**src/rtl/vga_timing_gen.sv**
```systemverilog
// Parametrised VGA raster timing generator: pixel-rate divider, programmable sync/porch
// timing, beam and lookahead coordinates, and a frame-boundary run/halt control.
module vga_timing_gen #(
    parameter int H_ACTIVE  = 640,
    parameter int H_FP      = 16,
    parameter int H_SYNC    = 96,
    parameter int H_BP      = 48,
    parameter int V_ACTIVE  = 480,
    parameter int V_FP      = 10,
    parameter int V_SYNC    = 2,
    parameter int V_BP      = 33,
    parameter int H_POL     = 0,
    parameter int V_POL     = 0,
    parameter int CLK_DIV   = 2,
    parameter int LOOKAHEAD = 0,
    parameter int COL_W     = 10,
    parameter int ROW_W     = 9
) (
    input  logic             clk,
    input  logic             rst,
    input  logic             run,
    output logic             pixEn,
    output logic             hSync,
    output logic             vSync,
    output logic             displayActive,
    output logic             fetchActive,
    output logic [COL_W-1:0] column,
    output logic [ROW_W-1:0] row,
    output logic             lineStart,
    output logic             frameStart
);
    localparam int H_TOTAL = H_ACTIVE + H_FP + H_SYNC + H_BP;
    localparam int V_TOTAL = V_ACTIVE + V_FP + V_SYNC + V_BP;
    localparam int HW = $clog2(H_TOTAL + 1);
    localparam int VW = $clog2(V_TOTAL + 1);
    localparam int DW = $clog2(CLK_DIV + 1);

    localparam logic [DW-1:0] DIV_LAST = DW'(CLK_DIV - 1);
    localparam logic [HW-1:0] H_LAST   = HW'(H_TOTAL - 1);
    localparam logic [HW-1:0] H_ACT    = HW'(H_ACTIVE);
    localparam logic [HW-1:0] HS_BEG   = HW'(H_ACTIVE + H_FP);
    localparam logic [HW-1:0] HS_END   = HW'(H_ACTIVE + H_FP + H_SYNC);
    localparam logic [HW-1:0] LA_H0    = HW'(LOOKAHEAD);
    localparam logic [VW-1:0] V_LAST   = VW'(V_TOTAL - 1);
    localparam logic [VW-1:0] V_ACT    = VW'(V_ACTIVE);
    localparam logic [VW-1:0] VS_BEG   = VW'(V_ACTIVE + V_FP);
    localparam logic [VW-1:0] VS_END   = VW'(V_ACTIVE + V_FP + V_SYNC);
    localparam logic          HS_ON    = (H_POL != 0);
    localparam logic          VS_ON    = (V_POL != 0);

    localparam logic [0:0] S_HALT = 1'b0;
    localparam logic [0:0] S_RUN  = 1'b1;

    logic [0:0]       state_q, state_d;
    logic [DW-1:0]    divCnt_q, divCnt_d;
    logic [HW-1:0]    hCnt_q, hCnt_d, laH_q, laH_d;
    logic [VW-1:0]    vCnt_q, vCnt_d, laV_q, laV_d;
    logic             pixEn_q, pixEn_d, hSync_q, hSync_d, vSync_q, vSync_d;
    logic             dispAct_q, dispAct_d, fetchAct_q, fetchAct_d;
    logic [COL_W-1:0] column_q, column_d;
    logic [ROW_W-1:0] row_q, row_d;
    logic             lineStart_q, lineStart_d, frameStart_q, frameStart_d;
    logic             tick, running;

    always_comb begin
        tick     = (divCnt_q == DIV_LAST);
        divCnt_d = tick ? '0 : divCnt_q + 1'b1;
        state_d  = state_q;
        hCnt_d   = hCnt_q;
        vCnt_d   = vCnt_q;
        laH_d    = laH_q;
        laV_d    = laV_q;
        if (tick) begin
            if (state_q == S_HALT) begin
                if (run) state_d = S_RUN;
            end else begin
                if (hCnt_q == H_LAST) begin
                    hCnt_d = '0;
                    vCnt_d = (vCnt_q == V_LAST) ? '0 : vCnt_q + 1'b1;
                end else begin
                    hCnt_d = hCnt_q + 1'b1;
                end
                if (laH_q == H_LAST) begin
                    laH_d = '0;
                    laV_d = (laV_q == V_LAST) ? '0 : laV_q + 1'b1;
                end else begin
                    laH_d = laH_q + 1'b1;
                end
                // Halting tick wraps the lookahead to exactly (LOOKAHEAD,0), its HALT value.
                if (hCnt_q == H_LAST && vCnt_q == V_LAST && !run) state_d = S_HALT;
            end
        end

        // Outputs derive from next-state counters so they register on the same edge.
        running      = (state_d == S_RUN);
        pixEn_d      = tick;
        hSync_d      = (running && hCnt_d >= HS_BEG && hCnt_d < HS_END) ? HS_ON : ~HS_ON;
        vSync_d      = (running && vCnt_d >= VS_BEG && vCnt_d < VS_END) ? VS_ON : ~VS_ON;
        dispAct_d    = running && (hCnt_d < H_ACT) && (vCnt_d < V_ACT);
        fetchAct_d   = running && (laH_d < H_ACT) && (laV_d < V_ACT);
        column_d     = fetchAct_d ? COL_W'(laH_d) : '0;
        row_d        = fetchAct_d ? ROW_W'(laV_d) : '0;
        lineStart_d  = tick && running && (hCnt_d == '0);
        frameStart_d = lineStart_d && (vCnt_d == '0);
    end

    always_ff @(posedge clk) begin
        if (!rst) begin
            state_q      <= S_HALT;
            divCnt_q     <= '0;
            hCnt_q       <= '0;
            vCnt_q       <= '0;
            laH_q        <= LA_H0;
            laV_q        <= '0;
            pixEn_q      <= 1'b0;
            hSync_q      <= ~HS_ON;
            vSync_q      <= ~VS_ON;
            dispAct_q    <= 1'b0;
            fetchAct_q   <= 1'b0;
            column_q     <= '0;
            row_q        <= '0;
            lineStart_q  <= 1'b0;
            frameStart_q <= 1'b0;
        end else begin
            state_q      <= state_d;
            divCnt_q     <= divCnt_d;
            hCnt_q       <= hCnt_d;
            vCnt_q       <= vCnt_d;
            laH_q        <= laH_d;
            laV_q        <= laV_d;
            pixEn_q      <= pixEn_d;
            hSync_q      <= hSync_d;
            vSync_q      <= vSync_d;
            dispAct_q    <= dispAct_d;
            fetchAct_q   <= fetchAct_d;
            column_q     <= column_d;
            row_q        <= row_d;
            lineStart_q  <= lineStart_d;
            frameStart_q <= frameStart_d;
        end
    end

    assign pixEn         = pixEn_q;
    assign hSync         = hSync_q;
    assign vSync         = vSync_q;
    assign displayActive = dispAct_q;
    assign fetchActive   = fetchAct_q;
    assign column        = column_q;
    assign row           = row_q;
    assign lineStart     = lineStart_q;
    assign frameStart    = frameStart_q;
endmodule

```
**config.mk**
```make
export PLATFORM = asap7
export DESIGN_NAME = vga_timing_gen
export DESIGN_NICKNAME = d
export VERILOG_FILES = /design/src/rtl/vga_timing_gen.sv
export SDC_FILE = /design/constraint.sdc
export NUM_CORES = 1
export LEC_CHECK = 0
export BUFFER_PORTS_ARGS = -buffer_cell BUFx4_ASAP7_75t_R
export CORE_MARGIN = 0.5
export CORE_UTILIZATION = 32
export CORNER = BC
export CTS_CLUSTER_DIAMETER = 10
export DETAILED_ROUTE_END_ITERATION = 8
export PLACE_DENSITY = 0.56
export SETUP_SLACK_MARGIN = 10.0
export SLEW_MARGIN = 20
export SYNTH_ARGS = -nofsm -noshare
export SYNTH_HDL_FRONTEND = slang
export SYNTH_SLANG_ARGS = --single-unit
export TNS_END_PERCENT = 100
```
**constraint.sdc**
```tcl
# times in ps, capacitances in fF
create_clock -name clk -period 260 [get_ports clk]
set_input_delay 26 -clock clk [delete_from_list [all_inputs] [get_ports clk]]
set_output_delay 26 -clock clk [all_outputs]
set_load 2 [all_outputs]
```
==> impl_metrics.json, run 1 <==
{
  "cp-start-kind": "flip-flop",
  "drt-initial-drc-count": 38,
  "syn_nets": 368,
  "h-tree-depth": 3,
  "cts_sinks": 69,
  "utilization": 0.380,
  "die_w_um": 13.4,
  "cts_buffer_depth": 2,
  "arrival_ps": 283,
  "place_ws_ps": 9.65,
  "nNetsFinal": 406,
  "start_util": 0.327,
  "drv_cap": 0,
  "firstDrtPassIters": 3,
  "antenna_cells": 0,
  "power_leakage_nw": 38.1,
  "numPortBuffers": 28,
  "cts_made_buffers": 9,
  "rrSetupSlack_ps": 16,
  "worst_pin_slew_ps": 60.6,
  "crit_path_end_kind": "flip-flop",
  "antenna_left": 0,
  "fin_crit_sh": 0.937,
  "die-area_um2": 178,
  "wl_per_cell_um": 1.70,
  "fill_cells": 720,
  "ios": 29,
  "hp-class": "in2reg",
  "synth-seq-cells": 69,
  "ctsHoldBuffers": 0,
  "grt_pass1_wl_um": 1330,
  "outcome": "complete, no violations",
  "ir_worst_vdd_v": 0.00333,
  "ys_warn_count": 1,
  "hpwlAfterDp_um": 594,
  "yosysSeqAreaShare": 0.412,
  "gp_congestion": 0.519,
  "rsz0062_at_grt": "yes",
  "wirelength_um": 848,
  "slew_violations": 0,
  "setup_viol": 0,
  "via_count": 3123,
  "cp_cell_sequence": "INVx2 -> OR5x1 -> OR3x1 -> OR5x2 -> NAND2x2 -> AND3x1",
  "final.setup.worst_slack_ps": 16.4,
  "min_period_ps": 244,
  "syn_to_final_growth_pct": 16.4,
  "max_freq_mhz": 4110,
  "ys.flop_type": "DFFHQNx1",
  "grt_pass1_vias": 2855,
  "relSlewSlack": 0.811,
  "gr-usage-all-layers": 0.0593,
  "cts_tree": "done",
  "synth.distinct_cells": 31,
  "core_area_um2": 150,
  "async_reset_ff_frac": 0,
  "required_ps": 299,
  "dp_cells": 479,
  "clk_latency_ps": 47,
  "path_max_fanout": 10,
  "yosys.area.top_type": "DFFHQNx1",
  "rows": 45,
  "fp.dieH_um": 13.4,
  "hold_violations": 0,
  "grt_remaining_overflow": 0,
  "grt_max_degree": 38,
  "synthTopCellsByArea": "DFFHQNx1 41%, AND3x1 5.7%, XOR2x2 5.6%",
  "synth_common_cells": "69 x DFFHQNx1, 42 x INVx1, 32 x AND3x1",
  "yosysMostFrequentCell": "DFFHQNx1",
  "cts-root-buf": "BUFx4",
  "synth_area_um2": 48.8,
  "fin_worst_skew_ps": 3.16,
  "synthCells": 365,
  "p_per_area_mw_per_mm2": 14300,
  "layout-drive-gt1-share": 0.397,
  "fin_cells": 498,
  "syn_area_per_cell_um2": 0.134,
  "drc": 0,
  "via_per_inst": 6.27,
  "critPathMaxStageDelay_ps": 50,
  "criticalPathCategory": "reg2reg",
  "slowest_stage": "DFFHQNx1",
  "path_clk_slew_ps": 18,
  "yosysTopAreaCellShare": 0.412
}
[sequential cells by signal (all words and copies together), names as in the netlist]
signal         flops
column            10
hCnt_q            10
laH_q             10
laV_q             10
vCnt_q            10
row                9
divCnt_q           2
displayActive      1
fetchActive        1
frameStart         1
hSync              1
lineStart          1
pixEn              1
state_q            1
vSync              1
[routing by layer]
metal  vias to the layer above  wire length, µm  global-route usage
M7                           -                0                   0
M6                           0                0                   0
M5                           0               24              0.0260
M4                          26               41              0.0144
M3                         101              397               0.112
M2                        1681              384               0.137
M1                        1315                -                   -
[critical path, delay by kind of cell, from the launching register on]
family                 cells  cell delay [ps]
buffers and inverters      1               16
flip-flops                 1               50
AND/OR/NAND/NOR            5              167
[worst paths after layout]
path                                              from                    to  cells after the start
worst min register to register    vCnt_q[8]$_SDFF_PN0_  vCnt_q[8]$_SDFF_PN0_                      2
worst max register to register  divCnt_q[1]$_SDFF_PP0_     row[4]$_SDFF_PN0_                      6
worst min-delay path                               rst  hCnt_q[2]$_SDFF_PN0_                      2
worst max-delay path            divCnt_q[1]$_SDFF_PP0_     row[4]$_SDFF_PN0_                      6
[through the flow]
stage / TNS, ps / power (mW) / hold WS (ps) / instance area (µm²)
after detailed placement: 0 / 0.446 / 46.4 / 54.0
after CTS: 0 / 0.820 / 13.0 / 56.4
after global placement: 0 / 0.446 / 46.4 / 54.0
after floorplan: -4.35 / 0.440 / 44.8 / 48.9
final: 0 / 0.815 / 13.5 / 56.8
after global routing: 0 / 0.834 / 12.3 / 56.8
[kinds of logic (layout without fill, tap and decap cells)]
kind of cell / Yosys count / in the layout / synth area share
flops: 69 / 69 / 0.412
compound gates: 32 / 32 / 0.0797
xor+xnor: 26 / 26 / 0.0854
simple gates: 171 / 173 / 0.341
buf+inv: 67 / 108 / 0.0824
[area by class of cell]
| cell class | instances | area [µm²] | share of cell area |
|---|---|---|---|
| Clock buffer | 14 | 2.22 | 0.0390 |
| Clock inverter | 2 | 0.190 | 0.00334 |
| Inverter | 42 | 1.85 | 0.0326 |
| Multi-Input combinational cell | 231 | 25.0 | 0.440 |
| Sequential cell | 69 | 20.1 | 0.354 |
| Tap cell | 90 | 2.62 | 0.0462 |
| Timing Repair Buffer | 50 | 4.81 | 0.0847 |
[where the power goes]
group / internal, mW / leakage [nW] / switching, mW
clock network: 0.230 / 2.10 / 0.154
registers: 0.402 / 11.3 / 0.00241
logic: 0.0124 / 24.7 / 0.0145
[cells in the final DEF (no fill, tap or decap), types with 2 or more instances in the layout]
cell type / synthesis / final
AND4x2: 5 / 5
NAND3x1: 2 / 2
BUFx4: 0 / 37
BUFx4f: 1 / 2
AO21x1: 6 / 6
NAND2x2: 1 / 3
OAI21x1: 8 / 8
OR4x1: 14 / 13
AOI21x1: 3 / 3
AND5x1: 4 / 4
XNOR2x2: 9 / 9
DFFHQNx1: 69 / 69
AND2x2: 29 / 29
AO31x2: 2 / 2
AND4x1: 7 / 7
XOR2x2: 17 / 17
OR2x2: 15 / 15
INVx1: 42 / 41
OR5x1: 14 / 13
BUFx24: 0 / 2
OA211x2: 5 / 5
NAND2x1: 13 / 13
AND3x1: 32 / 32
NOR3x1: 4 / 4
OR3x1: 17 / 17
BUFx3: 2 / 21
NOR2x1: 13 / 13
OA21x2: 6 / 6
[repair_timing]
item / CTS / global route
gates resized for setup: 0 / 5
setup endpoints to repair: 0 / 19
setup buffers: 0 / 1
endpoints found under the hold margin: 0 / 0
(Power assumes the default switching activity.)
==> inputs of run 2 (changes only) <==
--- a/config.mk
+++ b/config.mk
@@ -7,11 +7,12 @@
 export LEC_CHECK = 0
 export BUFFER_PORTS_ARGS = -buffer_cell BUFx4_ASAP7_75t_R
 export CORE_MARGIN = 0.5
-export CORE_UTILIZATION = 32
+export CORE_UTILIZATION = 35
 export CORNER = BC
+export CTS_BUF_LIST = BUFx2_ASAP7_75t_R BUFx4_ASAP7_75t_R BUFx8_ASAP7_75t_R
 export CTS_CLUSTER_DIAMETER = 10
 export DETAILED_ROUTE_END_ITERATION = 8
-export PLACE_DENSITY = 0.56
+export PLACE_DENSITY = 0.59
 export SETUP_SLACK_MARGIN = 10.0
 export SLEW_MARGIN = 20
 export SYNTH_ARGS = -nofsm -noshare
==> impl_metrics.json, run 2 (synthesized netlist as in run 1, its figures left out) <==
{
  "cts_tree": "done",
  "die-area_um2": 164,
  "drc": 0,
  "start_util": 0.357,
  "rows": 43,
  "layout-drive-gt1-share": 0.397,
  "antenna_cells": 0,
  "min_period_ps": 246,
  "antenna_left": 0,
  "hp-start": "rst",
  "critPathLaunch": "laH_q[1]$_SDFF_PN0_",
  "gr-usage-all-layers": 0.0639,
  "ctsHoldBuffers": 0,
  "clkPwrFrac": 0.385,
  "ios": 29,
  "intPower_uw": 553,
  "criticalPathCategory": "reg2reg",
  "r2r_cells": 8,
  "cts_sinks": 69,
  "power_leakage_nw": 37.2,
  "whs_ps": 19.0,
  "via_count": 3143,
  "utilization": 0.409,
  "rrSetupSlack_ps": 14,
  "fp.dieH_um": 12.8,
  "fin_crit_sh": 0.948,
  "place_area_um2": 54.1,
  "max_freq_mhz": 4060,
  "hp-class": "in2reg",
  "hpwlAfterDp_um": 572,
  "die_w_um": 12.8,
  "total_power_uw": 703,
  "ir_worst_vdd_v": 0.00360,
  "core_area_um2": 137,
  "combPwrFrac": 0.041,
  "fill_cells": 669,
  "cts-root-buf": "BUFx4",
  "p_per_area_mw_per_mm2": 12600,
  "grt_remaining_overflow": 0,
  "rsz0062_at_grt": "yes",
  "gp_congestion": 0.501,
  "final_common_cell": "DFFHQNx1",
  "crit_path_end_kind": "flip-flop",
  "wirelength_um": 813,
  "wl_per_cell_um": 1.65,
  "path_clk_slew_ps": 16,
  "slew_violations": 0,
  "hold_violations": 0,
  "numPortBuffers": 28,
  "outcome": "complete, no violations",
  "setup_viol": 0,
  "seqPwrFrac": 0.575,
  "firstDrtPassIters": 4,
  "final.setup.worst_slack_ps": 13.6,
  "worst_pin_slew_ps": 69.2,
  "arrival_ps": 285,
  "grt_max_degree": 37,
  "whs_path_depth": 4,
  "cts_buffer_depth": 2,
  "grt_pass1_wl_um": 1320,
  "fin_worst_skew_ps": 2.90,
  "final_cell_mix": "69 x DFFHQNx1, 41 x INVx1, 37 x BUFx4, 32 x AND3x1, 29 x AND2x2",
  "cts_made_buffers": 9,
  "clk_latency_ps": 47,
  "path_max_fanout": 20,
  "relSlewSlack": 0.784,
  "cp-start-kind": "flip-flop",
  "final_area_um2": 55.9,
  "drt-initial-drc-count": 54,
  "rr_startpoint": "laH_q[1]$_SDFF_PN0_",
  "drv_cap": 0,
  "sw_frac_of_total": 0.214,
  "required_ps": 298,
  "nNetsFinal": 406,
  "syn_to_final_growth_pct": 14.4,
  "place_ws_ps": 9.89,
  "min_to": "vCnt_q[3]$_SDFF_PN0_",
  "r2r-end": "row[2]$_SDFF_PN0_",
  "grt_pass1_vias": 2884,
  "power_switching_uw": 150,
  "via_per_inst": 6.36,
  "h-tree-depth": 3
}
-- run 2: final cells by class --
| class | count | area, µm² | share of cell area |
|---|---|---|---|
| Clock buffer | 15 | 1.56 | 0.0279 |
| Inverter | 42 | 1.85 | 0.0331 |
| Sequential cell | 69 | 20.1 | 0.360 |
| Clock inverter | 1 | 0.0583 | 0.00104 |
| Multi-Input combinational cell | 230 | 24.9 | 0.445 |
| Tap cell | 86 | 2.51 | 0.0449 |
| Timing Repair Buffer | 51 | 4.93 | 0.0882 |
-- run 2: worst max-delay path by stage --
stage | endpoint | slack, ps | depth (start not counted)
CTS | frameStart$_SDFF_PN0_ | 13 | 6
detailed placement | column[5]$_SDFF_PN0_ | 10 | 6
finish | row[2]$_SDFF_PN0_ | 14 | 8
global route | row[0]$_SDFF_PN0_ | 9 | 8
floorplan | column[5]$_SDFF_PN0_ | -0.9 | 10
global placement | column[8]$_SDFF_PN0_ | 12 | 6
-- run 2: critical path: stages (launching register included) --
cell,delay (ps)
DFFHQNx1,44
OR3x1,26
OR5x2,42
OR3x1,26
BUFx3,19
OA21x2,16
AOI221x1,14
BUFx6f,22
AND4x2,27
-- run 2: repair_timing --
action                                 CTS  global route
setup buffers                            0             0
setup endpoints to repair                0            16
endpoints found under the hold margin    0             0
resized for setup                        0             3
-- run 2: power groups by stage --
stage	registers (mW)	clock network, mW	logic [mW]
after floorplan	0.418	0	0.0220
final	0.404	0.270	0.0285
after global placement	0.419	0	0.0287
after detailed placement	0.419	0	0.0288
after global routing	0.404	0.288	0.0300
after CTS	0.404	0.277	0.0289
-- run 2: metrics by stage --
step                      setup TNS [ps]  std cells
after global placement                 0        477
after detailed placement               0        477
after CTS                              0        493
final                                  0        494
after floorplan                    -4.35        365
after global routing                   0        494
-- run 2: metal layers --
metal	GRT usage	up-vias	routed length, µm
M2	0.152	1702	361
M1	-	1314	-
M5	0.0261	0	23
M7	0	-	0
M3	0.116	100	386
M6	0	0	0
M4	0.0193	27	42
==> inputs of run 3 (changes only) <==
--- a/config.mk
+++ b/config.mk
@@ -12,7 +12,7 @@
 export CTS_BUF_LIST = BUFx2_ASAP7_75t_R BUFx4_ASAP7_75t_R BUFx8_ASAP7_75t_R
 export CTS_CLUSTER_DIAMETER = 10
 export DETAILED_ROUTE_END_ITERATION = 8
-export PLACE_DENSITY = 0.59
+export PLACE_DENSITY = 0.57
 export SETUP_SLACK_MARGIN = 10.0
 export SLEW_MARGIN = 20
 export SYNTH_ARGS = -nofsm -noshare
==> constraint.sdc (replaced) <==
# times in ps, capacitances in fF
create_clock -name clk -period 310 [get_ports clk]
set_input_delay 31 -clock clk [delete_from_list [all_inputs] [get_ports clk]]
set_output_delay 31 -clock clk [all_outputs]
set_load 2 [all_outputs]
==> impl_metrics.json, run 3 (synthesized netlist as in run 1, its figures left out) <==
{
  "outcome": "complete, no violations",
  "fin_worst_skew_ps": 2.87,
  "tns_ps": 0,
  "ctsHoldBuffers": 0,
  "syn_to_final_growth_pct": 11.0,
  "gr-usage-all-layers": 0.0639,
  "cts_setup_buffers": 0,
  "criticalPathCategory": "reg2reg",
  "die_w_um": 12.8,
  "fill_cells": 663,
  "path_max_fanout": 20,
  "relSlewSlack": 0.803,
  "hp-class": "in2reg",
  "final_cell_mix": "69 x DFFHQNx1, 42 x INVx1, 37 x BUFx4, 32 x AND3x1, 29 x AND2x2",
  "die-area_um2": 164,
  "wirelength_um": 793,
  "cts_buffer_depth": 2,
  "gp_congestion": 0.503,
  "firstDrtPassIters": 3,
  "cts_tree": "done",
  "ios": 29,
  "final.setup.worst_slack_ps": 38.3,
  "hpwlAfterDp_um": 573,
  "worst_pin_slew_ps": 63.1,
  "cts-resized-gates": 0,
  "via_per_inst": 6.40,
  "antenna_cells": 0,
  "hold_violations": 0,
  "crit_path_end_kind": "flip-flop",
  "start_util": 0.357,
  "slew_violations": 0,
  "path_clk_slew_ps": 16,
  "cts-root-buf": "BUFx4",
  "cts_made_buffers": 9,
  "setup_viol": 0,
  "grt_pass1_wl_um": 1320,
  "power_leakage_nw": 34.6,
  "clk_latency_ps": 47,
  "utilization": 0.397,
  "rows": 43,
  "antenna_left": 0,
  "p_per_area_mw_per_mm2": 10400,
  "whs_ps": 18.3,
  "layout-drive-gt1-share": 0.366,
  "grt_max_degree": 38,
  "final_common_cell": "DFFHQNx1",
  "drc": 0,
  "ir_worst_vdd_v": 0.00277,
  "rsz0062_at_grt": "no",
  "grt_pass1_vias": 2897,
  "required_ps": 349,
  "place_ws_ps": 36.9,
  "numPortBuffers": 28,
  "grt_remaining_overflow": 0,
  "min_period_ps": 272,
  "nNetsFinal": 391,
  "fp.dieH_um": 12.8,
  "cp-start-kind": "flip-flop",
  "fin_crit_sh": 0.876,
  "drt-initial-drc-count": 96,
  "arrival_ps": 311,
  "h-tree-depth": 3,
  "drv_cap": 0,
  "via_count": 3064,
  "core_area_um2": 137,
  "max_freq_mhz": 3680,
  "wl_per_cell_um": 1.66,
  "cts_sinks": 69
}
==> run 3: cell types whose count changed in the layout (fill, tap and decap cells not counted), sizes merged <==
cell,previous run,this run
NAND2,15,14
INV,43,44
BUF,66,51
==> run 3: final cells by class <==
cell class / instances / area (µm²) / area share
Clock buffer: 14 / 1.28 / 0.0237
Clock inverter: 2 / 0.117 / 0.00215
Inverter: 42 / 1.84 / 0.0339
Multi-Input combinational cell: 229 / 24.7 / 0.456
Sequential cell: 69 / 20.1 / 0.371
Tap cell: 86 / 2.51 / 0.0463
Timing Repair Buffer: 37 / 3.65 / 0.0672
==> run 3: report_power, final <==
group	internal, mW	switching, mW
logic	0.00934	0.0113
registers	0.338	0.00244
clock network	0.0916	0.113
==> run 3: worst paths after layout <==
check,to,start,slack [ps],depth (start not counted)
min reg2reg,pixEn$_SDFF_PN0_,divCnt_q[1]$_SDFF_PP0_,47,1
min,hCnt_q[3]$_SDFF_PN0_,rst,18,2
max,column[5]$_SDFF_PN0_,laH_q[0]$_SDFF_PN0_,38,8
max reg2reg,column[5]$_SDFF_PN0_,laH_q[0]$_SDFF_PN0_,38,8
==> run 3: stage by stage <==
step	instances	power [mW]	cell area [µm²]
after global routing	479	0.582	54.2
after CTS	479	0.571	54.2
after global placement	463	0.373	52.8
after detailed placement	463	0.373	52.8
final	479	0.566	54.2
after floorplan	365	0.369	48.8
==> run 3: critical path, stage by stage, from the launching register on <==
cell	delay, ps
DFFHQNx1	47
OR3x1	26
OR5x1	53
OR3x1	29
BUFx3	19
OA21x2	16
AOI221x1	11
BUFx3	25
AND4x2	28
==> run 3: per-layer routing <==
layer  track usage  wire [µm]
M6               0          0
M7               0          0
M2           0.147        344
M5          0.0276         25
M4          0.0220         47
M3           0.118        375
